$ cat config.mk
export PLATFORM = asap7
export DESIGN_NAME = rr_decode_arbiter
export DESIGN_NICKNAME = d
export VERILOG_FILES = /design/src/rtl/rr_decode_pkg.sv /design/src/rtl/rr_pick.sv /design/src/rtl/rr_decode_arbiter.sv
export SDC_FILE = /design/constraint.sdc
export NUM_CORES = 1
export LEC_CHECK = 0
export BUFFER_PORTS_ARGS = -buffer_cell BUFx2_ASAP7_75t_R
export CAP_MARGIN = 15
export CORE_MARGIN = 0.75
export CORE_UTILIZATION = 54
export CORNER = TC
export CTS_CLUSTER_DIAMETER = 15
export CTS_CLUSTER_SIZE = 25
export DETAILED_ROUTE_END_ITERATION = 6
export PLACE_DENSITY = 0.79
export SKIP_LAST_GASP = 1
export SYNTH_ARGS = -nofsm -noshare
export SYNTH_HDL_FRONTEND = slang
export SYNTH_SLANG_ARGS = --single-unit
$ cat constraint.sdc
# times in ps, capacitances in fF
create_clock -name clk -period 263 [get_ports clk]
set_input_delay 52.6 -clock clk [delete_from_list [all_inputs] [get_ports clk]]
set_output_delay 52.6 -clock clk [all_outputs]
set_load 1 [all_outputs]
$ cat src/rtl/rr_decode_pkg.sv
// rr_decode_pkg: shared types and helpers for the round-robin decode arbiter.
//   state_t  : arbiter FSM states {IDLE, GRANT, BUSY}
//   decode   : valid-gated one-hot decode (inactive bits 0, selected bit = value)
//   wrap_inc : x+1 modulo m, wrapping m-1 back to 0
package rr_decode_pkg;

  // Widest requester vector the helpers support; callers size-cast the result.
  localparam int unsigned MAX_M = 32;
  localparam int unsigned SELW  = $clog2(MAX_M);

  typedef enum logic [1:0] {
    IDLE,
    GRANT,
    BUSY
  } state_t;

  function automatic logic [MAX_M-1:0] decode(input logic [SELW-1:0] sel,
                                              input logic            valid,
                                              input logic            value);
    logic [MAX_M-1:0] oh;
    oh = '0;
    if (valid) oh[sel] = value;
    return oh;
  endfunction

  function automatic int unsigned wrap_inc(input int unsigned x,
                                           input int unsigned m);
    return (x + 32'd1 >= m) ? 32'd0 : x + 32'd1;
  endfunction

endpackage

$ cat src/rtl/rr_pick.sv
// rr_pick: combinational rotating-priority picker.
//   req   [M-1:0] : request vector
//   ptr   [N-1:0] : highest-priority index (always < M)
//   found         : at least one request is set
//   idx   [N-1:0] : first set request searching upward from ptr, wrapping M-1 -> 0
module rr_pick #(
  parameter int unsigned N = 2,
  parameter int unsigned M = 4
) (
  input  logic [M-1:0] req,
  input  logic [N-1:0] ptr,
  output logic         found,
  output logic [N-1:0] idx
);

  logic [N:0] cand;

  always_comb begin
    found = 1'b0;
    idx   = '0;
    cand  = '0;
    for (int unsigned i = 0; i < M; i++) begin
      // ptr < M and i < M, so one conditional subtract is a full modulo.
      cand = {1'b0, ptr} + (N+1)'(i);
      if (cand >= (N+1)'(M)) cand = cand - (N+1)'(M);
      if (!found && req[cand[N-1:0]]) begin
        found = 1'b1;
        idx   = cand[N-1:0];
      end
    end
  end

endmodule

$ cat src/rtl/rr_decode_arbiter.sv
// rr_decode_arbiter: round-robin scheduler sharing one resource among M
// requesters, with a registered one-hot grant held through ack/done.
//   clk, rst_n : clock (rising edge), asynchronous active-low reset
//   req [M-1:0]: request levels
//   ack        : resource accepts the current grant (GRANT -> BUSY)
//   done       : resource finished (BUSY -> IDLE), single-cycle pulse
//   gnt [M-1:0]: registered one-hot grant, zero when idle
//   gnt_idx    : index of current or most recent grantee
//   busy       : resource owned (BUSY state)
//   tmo_err    : busy-timeout pulse
// Optional feature macro: RR_DECODE_ARBITER_TIMEOUT_EN enables the TMO-cycle
// busy timeout; without it tmo_err is tied low and BUSY waits for done.
module rr_decode_arbiter
  import rr_decode_pkg::*;
#(
  parameter int unsigned N   = 2,
  parameter int unsigned M   = 4,
  parameter int unsigned TMO = 16
) (
  input  logic         clk,
  input  logic         rst_n,
  input  logic [M-1:0] req,
  input  logic         ack,
  input  logic         done,
  output logic [M-1:0] gnt,
  output logic [N-1:0] gnt_idx,
  output logic         busy,
  output logic         tmo_err
);

  state_t       state_q, state_d;
  logic [N-1:0] sel_q, sel_d;
  logic [N-1:0] ptr_q, ptr_d;
  logic [M-1:0] gnt_q, gnt_d;
  logic         busy_q, busy_d;
  logic         pend_q, pend_d;
  logic         found;
  logic [N-1:0] pick_idx;
  logic [N-1:0] ptr_nxt;

`ifdef RR_DECODE_ARBITER_TIMEOUT_EN
  localparam int unsigned CW = (TMO > 2) ? $clog2(TMO) : 1;
  logic [CW-1:0] cnt_q, cnt_d;
  logic          tmo_q, tmo_d;
  logic          tmo_hit;
  assign tmo_hit = (cnt_q == CW'(TMO - 1));
`endif

  rr_pick #(
    .N(N),
    .M(M)
  ) u_pick (
    .req  (req),
    .ptr  (ptr_q),
    .found(found),
    .idx  (pick_idx)
  );

  assign ptr_nxt = N'(wrap_inc(32'(sel_q), M));

  // IDLE is split in two cycles by pend_q: the first registers the pick into
  // sel, the second registers the decoded grant from sel. This keeps the
  // decode off the picker path and guarantees a gap cycle between grants.
  always_comb begin
    state_d = state_q;
    sel_d   = sel_q;
    ptr_d   = ptr_q;
    gnt_d   = gnt_q;
    busy_d  = busy_q;
    pend_d  = 1'b0;
`ifdef RR_DECODE_ARBITER_TIMEOUT_EN
    cnt_d   = cnt_q;
    tmo_d   = 1'b0;
`endif
    unique case (state_q)
      IDLE: begin
        if (pend_q) begin
          gnt_d   = M'(decode(SELW'(sel_q), 1'b1, 1'b1));
          state_d = GRANT;
        end else if (found) begin
          sel_d  = pick_idx;
          pend_d = 1'b1;
        end
      end
      GRANT: begin
        if (ack) begin
          state_d = BUSY;
          busy_d  = 1'b1;
`ifdef RR_DECODE_ARBITER_TIMEOUT_EN
          cnt_d   = '0;
`endif
        end else if (!req[sel_q]) begin
          state_d = IDLE;
          gnt_d   = '0;
          ptr_d   = ptr_nxt;
        end
      end
      BUSY: begin
        if (done) begin
          state_d = IDLE;
          gnt_d   = '0;
          busy_d  = 1'b0;
          ptr_d   = ptr_nxt;
        end
`ifdef RR_DECODE_ARBITER_TIMEOUT_EN
        else if (tmo_hit) begin
          state_d = IDLE;
          gnt_d   = '0;
          busy_d  = 1'b0;
          ptr_d   = ptr_nxt;
          tmo_d   = 1'b1;
        end else begin
          cnt_d = cnt_q + CW'(1);
        end
`endif
      end
      default: state_d = IDLE;
    endcase
  end

  always_ff @(posedge clk or negedge rst_n) begin
    if (!rst_n) begin
      state_q <= IDLE;
      sel_q   <= '0;
      ptr_q   <= '0;
      gnt_q   <= '0;
      busy_q  <= 1'b0;
      pend_q  <= 1'b0;
`ifdef RR_DECODE_ARBITER_TIMEOUT_EN
      cnt_q   <= '0;
      tmo_q   <= 1'b0;
`endif
    end else begin
      state_q <= state_d;
      sel_q   <= sel_d;
      ptr_q   <= ptr_d;
      gnt_q   <= gnt_d;
      busy_q  <= busy_d;
      pend_q  <= pend_d;
`ifdef RR_DECODE_ARBITER_TIMEOUT_EN
      cnt_q   <= cnt_d;
      tmo_q   <= tmo_d;
`endif
    end
  end

  assign gnt     = gnt_q;
  assign gnt_idx = sel_q;
  assign busy    = busy_q;
`ifdef RR_DECODE_ARBITER_TIMEOUT_EN
  assign tmo_err = tmo_q;
`else
  assign tmo_err = 1'b0;
`endif

endmodule

==> results by group, run 1 <==
Timing
  • Sum Neg Setup Slack: 0 ps
  • Worst-Margin Slew: 72.8 ps
  • Worst slew margin: 77.3%
  • Max Slew Vio Count: 0
  • # setup viols final: 0
  • Crit path time final: 253 ps
  • Fmax: 3.95 GHz
  • Clock skew: 2.49 ps
  • Unrepaired setup endpoints after global routing: false
  • Fin crit share: 96.3%
  • Final WS setup: 9.79 ps
  • Hold Vio Cnt, Final: 0

Critical path
  • CP cell instances: AND2x2 -> AO21x1 -> AOI22x1 -> AND5x1 -> AO21x2
  • Crit path arrival time: 277 ps
  • Crit Path Max Fanout: 7
  • Crit. End Element: register
  • Startpoint types: register
  • Max stage delay on crit path: 83 ps
  • CP Buf/Inv Count: 0
  • Slowest CP cell: DFFASRHQNx1
  • Crit-path leading delay family: flip-flops
  • Critical path class: reg -> reg
  • WP data required: 287 ps

GRT
  • Remaining Overflow, GRT: 0
  • Largest net degree at the start of global routing: 13
  • Vias in the first global route: 823
  • First-pass GRT wire length: 331 µm
  • All-Layer GR Usage: 7.57%

Power
  • Sw Pwr: 127 µW
  • Comb pwr share: 56.5%
  • Clk pwr share: 9.0%
  • Design Power: 316 µW
  • Sw Ratio: 40.3%
  • Max VDD drop: 6.75 mV
  • Power Density: 23100 nW/µm²
  • Internal power: 189 µW
  • Leakage: 8.96 nW
  • Sequential power share: 34.5%

Outcome
  • Status: complete, no violations

Floorplan
  • Die Ht: 6.09 µm
  • Starting Density: 58.1%
  • Core area: 19.6 µm²
  • Die area: 37.1 µm²
  • Die W: 6.09 µm
  • Row count: 16
  • I/O pin cnt: 16

Drt
  • Routed wl M3: 98 µm
  • Routed wl M4: 17 µm
  • Drc violations: 0
  • Final wirelength: 190 µm
  • Vias: 840
  • First-pass DRT Iterations: 4
  • Drt initial violations: 29
  • Antenna-violating nets left: 0
  • Drt wl/cell: 1.33 µm
  • M2 Routed Length: 67 µm
  • Via density: 5.87

Clocking
  • Clk root buf: BUFx2
  • Post-CTS resize count: 0
  • Hold buffer count at CTS: 0
  • Clk Latency, worst-skew pair: 41 ps
  • Total CTS buffers: 3
  • Post-CTS Setup Inserts: 0
  • Clock buffer depth: 2
  • Clock-pin slew on the worst setup and hold paths: 21 ps
  • H-tree depth: 1
  • Clk sinks: 12
  • TritonCTS clock tree: built

Layout
  • Area delta synth->final: 20.4%
  • Final Net Count: 121
  • Commonest non-fill, non-tap cell in the layout: BUFx2
  • # diodes: 0
  • Layout Cells excl Fill: 143
  • Layout cell share with drive strength beyond 1: 37.8%
  • Final instance area: 13.7 µm²
  • Commonest cells after routing, fill and taps aside: BUFx2, INVx1, DFFASRHQNx1, TIEHIx1

Synthesis
  • XOR/XNOR Fraction of Synth Area: 2.82%
  • Largest family of logic cells by synthesized area: compound AO/OA/AOI/OAI gates
  • Synth Flop Type: DFFASRHQNx1
  • Syn_area_per_cell: 0.134 µm²
  • Post-synthesis cell count: 85
  • Area fraction in compound gates after synthesis: 25.7%
  • Post-Syn Area: 11.4 µm²
  • Netlist cell types: 30
  • Simple-gate portion of the synthesized area: 18.3%
  • Synthesis Warnings: 1
  • Asr flop ratio synth: 100%
  • Seq/Total Area, Yosys: 39.9%
  • Seq cells post-synth: 12
  • Post-synthesis adder-cell area fraction: 0%

Min path
  • Type of the most critical hold path: in -> async

Placed design
  • Placement Setup Slack: 14.2 ps
  • Detail Placement HPWL: 152 µm
  • Placed insts: 140
  • DP Area: 13.5 µm²
  • PortBufs: 14
  • Routability congestion estimate: 0.507

Job
  • MaxCap Viol Count: 0
## cells by family (layout without fill, tap and decap cells)
| kind of cell | count (synthesis) | in the layout |
|---|---|---|
| other | 2 | 13 |
| flip-flops | 12 | 12 |
| XOR/XNOR | 2 | 2 |
| AND/OR/NAND/NOR | 22 | 22 |
| buffers and inverters | 21 | 36 |
| AO/OA/AOI/OAI | 26 | 26 |
## power groups by stage
| stage | Combinational, mW | Clock (mW) | Sequential, mW |
|---|---|---|---|
| 2_1_floorplan | 0.171 | 0 | 0.0977 |
| 3_3_place_gp | 0.176 | 0 | 0.110 |
| 3_5_place_dp | 0.178 | 0 | 0.110 |
| 4_1_cts | 0.179 | 0.0285 | 0.109 |
| 5_1_grt | 0.189 | 0.0301 | 0.111 |
| 6_report | 0.179 | 0.0284 | 0.109 |
## state kept, by name (all words and copies together), names as in the netlist
name / cells
busy: 1
gnt: 4
gnt_idx: 2
pend_q: 1
ptr_q: 2
state_q: 2
## per-layer routing
layer,vias to the layer above,GRT usage (%),share of wire [%]
M7,-,0,0
M6,0,0,0
M5,0,3.97,3.7
M4,12,2.51,8.9
M3,58,14.6,52
M2,439,16.3,35
M1,331,-,-
## cells in the mapped netlist, types with 2 or more instances
cell / instances / area (µm²)
AO221x1: 3 / 0.437
DFFASRHQNx1: 12 / 4.55
AO21x1: 5 / 0.437
OA21x2: 4 / 0.408
AND5x1: 4 / 0.467
OAI21x1: 3 / 0.350
INVx1: 13 / 0.569
OA211x2: 2 / 0.233
AND3x1: 2 / 0.175
AO21x2: 5 / 0.510
AND2x2: 3 / 0.262
BUFx6f: 3 / 0.437
OR3x1: 4 / 0.350
NAND2x1: 5 / 0.437
AOI21x1: 2 / 0.233
## metrics by stage
stage	utilization, %	hold slack (ps)
floorplan	-	31.4
global placement	68.8	58.3
detailed placement	68.8	57.9
CTS	69.9	9.28
global route	69.9	8.58
finish	69.9	8.45
## path summary, 6_finish.rpt
path	startpoint	to	slack [ps]	depth (start not counted)
worst max-delay path	gnt_idx[0]$_DFFE_PN0P_	gnt[3]$_DFFE_PN0P_	10	5
worst min-delay path	rst_n	state_q[1]$_DFFE_PN0P_	8	1
worst max register to register	gnt_idx[0]$_DFFE_PN0P_	gnt[3]$_DFFE_PN0P_	10	5
worst min register to register	gnt[1]$_DFFE_PN0P_	gnt[1]$_DFFE_PN0P_	72	2
max in group asynchronous	rst_n	gnt[3]$_DFFE_PN0P_	236	1
min in group clk	done	state_q[1]$_DFFE_PN0P_	36	3
## cell type report
type | count | area [µm²]
fillers | 112 | 5.89
multi-input cells | 50 | 5.34
flip-flops and latches | 12 | 4.55
repair buffers | 17 | 1.28
well taps | 32 | 0.933
inverters | 16 | 0.816
tie cells | 13 | 0.569
clock buffers | 3 | 0.219
No activity file was read; power rests on OpenSTA's default activity.
==> inputs of run 2 (changes only) <==
--- a/config.mk
+++ b/config.mk
@@ -13,7 +13,7 @@
 export CTS_CLUSTER_DIAMETER = 15
 export CTS_CLUSTER_SIZE = 25
 export DETAILED_ROUTE_END_ITERATION = 6
-export PLACE_DENSITY = 0.79
+export PLACE_DENSITY = 0.83
 export SKIP_LAST_GASP = 1
 export SYNTH_ARGS = -nofsm -noshare
 export SYNTH_HDL_FRONTEND = slang
==> run 2 against run 1 <==
  * Sequential share of layout area unchanged
  * Clock skew up 1.0 ps
  * Critical endpoint is now ptr_q[0]$_DFFE_PN0P_
  * Global-route usage down 0.18 points
  * Register-to-register slack better by 6 ps
  * Total power about the same
  * Hold slack better by 0.71 ps
  * Critical path type unchanged
  * Routed wire length unchanged
  * Critical path depth unchanged
  * Core utilization unchanged
  * Final cell count unchanged
==> results by group, run 2 (synthesis results as in run 1) <==
Drt
  • Antenna-violating nets left: 0 (unchanged)
  • Drc violations: 0 (unchanged)
  • Final wirelength: 190 µm (unchanged)
  • Drt wl/cell: 1.33 µm (unchanged)
  • First-pass DRT Iterations: 3 (was 4)
  • Vias: 839 (was 840)
  • Drt initial violations: 21 (was 29)
  • Via density: 5.87 (about the same)

Timing
  • Worst slew margin: 75.5% (was 77.3%)
  • Fmax: 4.05 GHz (was 3.95 GHz)
  • Worst-Margin Slew: 78.4 ps (was 72.8 ps)
  • Clock skew: 3.52 ps (was 2.49 ps)
  • Max Slew Vio Count: 0 (unchanged)
  • Sum Neg Setup Slack: 0 ps (unchanged)
  • Hold Vio Cnt, Final: 0 (unchanged)
  • Crit path time final: 247 ps (was 253 ps)
  • Unrepaired setup endpoints after global routing: false (unchanged)
  • Fin crit share: 94.0% (was 96.3%)
  • # setup viols final: 0 (unchanged)

GRT
  • First-pass GRT wire length: 338 µm (was 331 µm)
  • Remaining Overflow, GRT: 0 (unchanged)
  • Largest net degree at the start of global routing: 13 (unchanged)
  • Vias in the first global route: 829 (was 823)
  • All-Layer GR Usage: 7.40% (was 7.57%)

Layout
  • Final instance area: 13.7 µm² (unchanged)
  • Layout cell share with drive strength beyond 1: 37.8% (unchanged)
  • Commonest non-fill, non-tap cell in the layout: BUFx2 (unchanged)
  • # diodes: 0 (unchanged)
  • Fin util: 69.9% (unchanged)
  • Final Net Count: 121 (unchanged)
  • Commonest cells after routing, fill and taps aside: BUFx2, INVx1, DFFASRHQNx1, TIEHIx1 (unchanged)
  • Largest register FFs: 4 (unchanged)
  • Area delta synth->final: 20.4% (unchanged)

Critical path
  • WP data required: 286 ps (was 287 ps)
  • Crit Path Max Fanout: 9 (was 7)
  • FF-to-FF End: ptr_q[0]$_DFFE_PN0P_ (was gnt[3]$_DFFE_PN0P_)
  • Max stage delay on crit path: 88 ps (was 83 ps)
  • Reg2Reg Launch Point: state_q[1]$_DFFE_PN0P_ (was gnt_idx[0]$_DFFE_PN0P_)
  • Crit. End Element: register (unchanged)
  • Flop-to-flop setup slack: 16 ps (was 10 ps)
  • Critical path class: reg -> reg (unchanged)
  • Crit-path leading delay family: flip-flops (unchanged)
  • Startpoint types: register (unchanged)
  • CP cell instances: INVx1 -> OR3x1 -> AO222x2 -> NAND2x1 -> OA21x2 (was AND2x2 -> AO21x1 -> AOI22x1 -> AND5x1 -> AO21x2)
  • Slowest CP cell: DFFASRHQNx1 (unchanged)
  • Reg2Reg Depth: 5 (unchanged)
  • CP Buf/Inv Count: 1 (was 0)
  • Crit path arrival time: 270 ps (was 277 ps)

Clocking
  • H-tree depth: 1 (unchanged)
  • Clk sinks: 12 (unchanged)
  • Post-CTS resize count: 0 (unchanged)
  • Clock buffer depth: 2 (unchanged)
  • TritonCTS clock tree: built (unchanged)
  • Hold buffer count at CTS: 0 (unchanged)
  • Post-CTS Setup Inserts: 0 (unchanged)
  • Total CTS buffers: 3 (unchanged)
  • Clock-pin slew on the worst setup and hold paths: 22 ps (was 21 ps)
  • Clk root buf: BUFx2 (unchanged)
  • Clk Latency, worst-skew pair: 41 ps (about the same)

Floorplan
  • Die area: 37.1 µm² (unchanged)
  • Starting Density: 58.1% (unchanged)
  • Die W: 6.09 µm (unchanged)
  • I/O pin cnt: 16 (unchanged)
  • Die Ht: 6.09 µm (unchanged)
  • Core area: 19.6 µm² (unchanged)
  • Row count: 16 (unchanged)

Job
  • MaxCap Viol Count: 0 (unchanged)

Power
  • Design Power: 316 µW (about the same)
  • Leakage: 8.97 nW (was 8.96 nW)
  • Power Density: 23100 nW/µm² (about the same)
  • Max VDD drop: 7.53 mV (was 6.75 mV)

Min path
  • Type of the most critical hold path: in -> async (unchanged)

Placed design
  • Routability congestion estimate: 0.483 (was 0.507)
  • DP Area: 13.5 µm² (unchanged)
  • PortBufs: 14 (unchanged)
  • Detail Placement HPWL: 148 µm (was 152 µm)

Outcome
  • Status: complete, no violations (unchanged)
==> run 2: cell counts in the layout (fill, tap and decap cells not counted) <==
No cell type changed its count.
==> run 2: worst register-to-register path, delay by kind of cell (launching register included) <==
kind | cells | stage delay [ps]
AOI/OAI and AO/OA | 2 | 73
and+or+nand+nor | 2 | 45
DFF | 1 | 88
buffers and inverters | 1 | 23
==> run 2: worst max path at each step <==
stage                                      start                   end  cells past startpoint
final                     state_q[1]$_DFFE_PN0P_  ptr_q[0]$_DFFE_PN0P_                      5
after global routing      state_q[1]$_DFFE_PN0P_  ptr_q[0]$_DFFE_PN0P_                      5
after CTS                 state_q[1]$_DFFE_PN0P_  ptr_q[0]$_DFFE_PN0P_                      5
after detailed placement  state_q[1]$_DFFE_PN0P_  ptr_q[0]$_DFFE_PN0P_                      5
after global placement    state_q[1]$_DFFE_PN0P_  ptr_q[0]$_DFFE_PN0P_                      5
after floorplan           gnt_idx[0]$_DFFE_PN0P_  ptr_q[0]$_DFFE_PN0P_                      5
==> run 2: power by group <==
part	switching [mW]	total [mW]	internal, mW
logic	0.0832	0.178	0.0945
registers	0.0279	0.110	0.0823
clock network	0.0163	0.0281	0.0118
total	0.127	0.316	0.189
==> run 2: cell type report <==
class                           count  area [µm²]
Multi-Input combinational cell     50        5.34
Tie cell                           13       0.569
Timing Repair Buffer               17        1.28
Inverter                           16       0.816
Sequential cell                    12        4.55
Clock buffer                        3       0.219
Tap cell                           32       0.933
Fill cell                         116        5.89
==> run 2: layer usage <==
layer  global-route usage, %  vias up  routed length, µm
M1                         -      331                  -
M2                      16.9      448                 77
M3                      14.0       52                 90
M4                      2.86        8                 17
M5                      2.73        0                  5
M6                         0        0                  0
M7                         0        -                  0
==> run 2: stage by stage <==
step	hold slack [ps]	instances	worst slack, ps
4_1_cts	9.50	143	17.5
3_3_place_gp	58.2	140	25.6
2_1_floorplan	31.4	96	25.3
5_1_grt	9.20	143	7.89
3_5_place_dp	58.2	140	24.0
6_report	9.16	143	15.9
==> inputs of run 3 (changes only) <==
--- a/config.mk
+++ b/config.mk
@@ -8,12 +8,12 @@
 export BUFFER_PORTS_ARGS = -buffer_cell BUFx2_ASAP7_75t_R
 export CAP_MARGIN = 15
 export CORE_MARGIN = 0.75
-export CORE_UTILIZATION = 54
+export CORE_UTILIZATION = 35
 export CORNER = TC
 export CTS_CLUSTER_DIAMETER = 15
 export CTS_CLUSTER_SIZE = 25
 export DETAILED_ROUTE_END_ITERATION = 6
-export PLACE_DENSITY = 0.83
+export PLACE_DENSITY = 0.6
 export SKIP_LAST_GASP = 1
 export SYNTH_ARGS = -nofsm -noshare
 export SYNTH_HDL_FRONTEND = slang
==> run 3 against run 2 <==
  * Via count decreased by 2.5%
  * Non-clock buffer count unchanged
  * Clock skew decreased by 0.97 ps
  * Flip-flop and latch count unchanged
  * Combinational power about the same
  * Critical path depth unchanged
  * Clock power increased by 52%
  * Register-to-register slack got worse by 4 ps
  * Hold slack got worse by 0.72 ps
  * Critical path type unchanged
  * Highest routed layer unchanged
==> results by group, run 3 (synthesis results as in run 1) <==
Critical path
  • Crit path arrival time: 278 ps (was 270 ps)
  • Startpoint types: register (unchanged)
  • Critical path class: reg -> reg (unchanged)
  • Reg2Reg Launch Point: gnt_idx[0]$_DFFE_PN0P_ (was state_q[1]$_DFFE_PN0P_)
  • Crit-path leading delay family: compound AO/OA/AOI/OAI gates (was flip-flops)
  • Flop-to-flop setup slack: 12 ps (was 16 ps)
  • CP cell instances: AND2x2 -> AO21x1 -> AO222x2 -> NAND2x1 -> OA21x2 (was INVx1 -> OR3x1 -> AO222x2 -> NAND2x1 -> OA21x2)
  • WP data required: 290 ps (was 286 ps)
  • Slowest CP cell: DFFASRHQNx1 (unchanged)
  • FF-to-FF End: ptr_q[0]$_DFFE_PN0P_ (unchanged)
  • CP Buf/Inv Count: 0 (was 1)
  • Crit. End Element: register (unchanged)
  • Max stage delay on crit path: 85 ps (was 88 ps)
  • Crit Path Max Fanout: 7 (was 9)
  • Reg2Reg Depth: 5 (unchanged)

Clocking
  • Clk root buf: BUFx2 (unchanged)
  • Clock buffer depth: 2 (unchanged)
  • Total CTS buffers: 3 (unchanged)
  • Clk Latency, worst-skew pair: 41 ps (about the same)
  • Hold buffer count at CTS: 0 (unchanged)
  • Clk sinks: 12 (unchanged)
  • H-tree depth: 1 (unchanged)
  • Post-CTS resize count: 0 (unchanged)
  • Clock-pin slew on the worst setup and hold paths: 24 ps (was 22 ps)
  • Post-CTS Setup Inserts: 0 (unchanged)
  • TritonCTS clock tree: built (unchanged)

Power
  • Power Density: 23300 nW/µm² (was 23100 nW/µm²)
  • Leakage: 9.20 nW (was 8.97 nW)
  • Clk pwr share: 13.0% (was 8.9%)
  • Sw Pwr: 128 µW (was 127 µW)
  • Comb pwr share: 53.6% (was 56.2%)
  • Design Power: 329 µW (was 316 µW)
  • Sequential power share: 33.4% (was 34.9%)
  • Max VDD drop: 9.73 mV (was 7.53 mV)
  • Internal power: 201 µW (was 189 µW)
  • Sw Ratio: 38.8% (was 40.3%)

Timing
  • Clock skew: 2.55 ps (was 3.52 ps)
  • Fmax: 3.99 GHz (was 4.05 GHz)
  • Sum Neg Setup Slack: 0 ps (unchanged)
  • Unrepaired setup endpoints after global routing: false (unchanged)
  • Crit path time final: 251 ps (was 247 ps)
  • Fin crit share: 95.3% (was 94.0%)
  • Worst-Margin Slew: 75.4 ps (was 78.4 ps)
  • WHS: 8.44 ps (was 9.16 ps)
  • Max Slew Vio Count: 0 (unchanged)
  • Worst slew margin: 76.4% (was 75.5%)
  • Final WS setup: 12.3 ps (was 15.9 ps)
  • # setup viols final: 0 (unchanged)
  • Hold Vio Cnt, Final: 0 (unchanged)

Floorplan
  • Starting Density: 37.2% (was 58.1%)
  • Die W: 7.20 µm (was 6.09 µm)
  • Die Ht: 7.20 µm (was 6.09 µm)
  • Die area: 51.9 µm² (was 37.1 µm²)
  • Row count: 20 (was 16)
  • I/O pin cnt: 16 (unchanged)
  • Core area: 30.6 µm² (was 19.6 µm²)

Placed design
  • Detail Placement HPWL: 153 µm (was 148 µm)
  • Routability congestion estimate: 0.461 (was 0.483)
  • Placed insts: 148 (was 140)
  • Placement Setup Slack: 15.5 ps (was 24.0 ps)
  • DP Area: 13.7 µm² (was 13.5 µm²)
  • PortBufs: 14 (unchanged)

Outcome
  • Status: complete, no violations (unchanged)

Drt
  • Drc violations: 0 (unchanged)
  • Routed wl M3: 90 µm (unchanged)
  • M2 Routed Length: 83 µm (was 77 µm)
  • Drt wl/cell: 1.27 µm (was 1.33 µm)
  • Final wirelength: 193 µm (was 190 µm)
  • Via density: 5.38 (was 5.87)
  • Drt initial violations: 30 (was 21)
  • Antenna-violating nets left: 0 (unchanged)
  • Vias: 818 (was 839)
  • First-pass DRT Iterations: 2 (was 3)
  • Routed wl M4: 14 µm (was 17 µm)

GRT
  • Vias in the first global route: 801 (was 829)
  • First-pass GRT wire length: 323 µm (was 338 µm)
  • All-Layer GR Usage: 4.94% (was 7.40%)
  • Largest net degree at the start of global routing: 13 (unchanged)
  • Remaining Overflow, GRT: 0 (unchanged)

Layout
  • Fin util: 46.1% (was 69.9%)
  • Final instance area: 14.1 µm² (was 13.7 µm²)
  • Commonest cells after routing, fill and taps aside: BUFx2, INVx1, DFFASRHQNx1, TIEHIx1 (unchanged)
  • # diodes: 0 (unchanged)
  • Area delta synth->final: 23.9% (was 20.4%)
  • Layout cell share with drive strength beyond 1: 38.4% (was 37.8%)
  • Commonest non-fill, non-tap cell in the layout: BUFx2 (unchanged)
  • Final Net Count: 121 (unchanged)
  • Largest register FFs: 4 (unchanged)
  • Layout Cells excl Fill: 152 (was 143)

Job
  • MaxCap Viol Count: 0 (unchanged)

Min path
  • Type of the most critical hold path: in -> async (unchanged)
run 3: cell count changes in the layout (fill, tap and decap cells not counted):
cell and change:
BUFx8 +1
run 3: power groups by stage:
stage	clock (mW)	sequential, mW	combinational (mW)
final	0.0428	0.110	0.176
after global routing	0.0457	0.112	0.187
after CTS	0.0438	0.110	0.178
after detailed placement	0	0.111	0.177
after global placement	0	0.111	0.176
after floorplan	0	0.0977	0.171
run 3: layout make-up:
| type | instances | area (µm²) |
|---|---|---|
| tap | 40 | 1.17 |
| timing repair buffer | 17 | 1.28 |
| tie | 13 | 0.569 |
| sequential | 12 | 4.55 |
| clock buffer | 4 | 0.394 |
| fill | 174 | 16.5 |
| multi-input combinational | 50 | 5.34 |
| inverter | 16 | 0.816 |
run 3: per-layer routing:
layer	up-vias	share of wire [%]	global-route usage, %
M4	7	7.3	1.90
M3	42	47	9.63
M7	-	0	0
M5	0	2.6	2.13
M1	332	-	-
M6	0	0	0
M2	437	43	10.6
run 3: worst max-delay path by stage:
stage	from	endpoint	slack [ps]	depth (start not counted)
floorplan	gnt_idx[0]$_DFFE_PN0P_	ptr_q[0]$_DFFE_PN0P_	25	5
global placement	gnt_idx[0]$_DFFE_PN0P_	ptr_q[0]$_DFFE_PN0P_	17	5
detailed placement	gnt_idx[0]$_DFFE_PN0P_	ptr_q[0]$_DFFE_PN0P_	15	5
CTS	gnt_idx[0]$_DFFE_PN0P_	ptr_q[1]$_DFFE_PN0P_	13	5
global route	gnt_idx[0]$_DFFE_PN0P_	ptr_q[0]$_DFFE_PN0P_	6	5
finish	gnt_idx[0]$_DFFE_PN0P_	ptr_q[0]$_DFFE_PN0P_	12	5
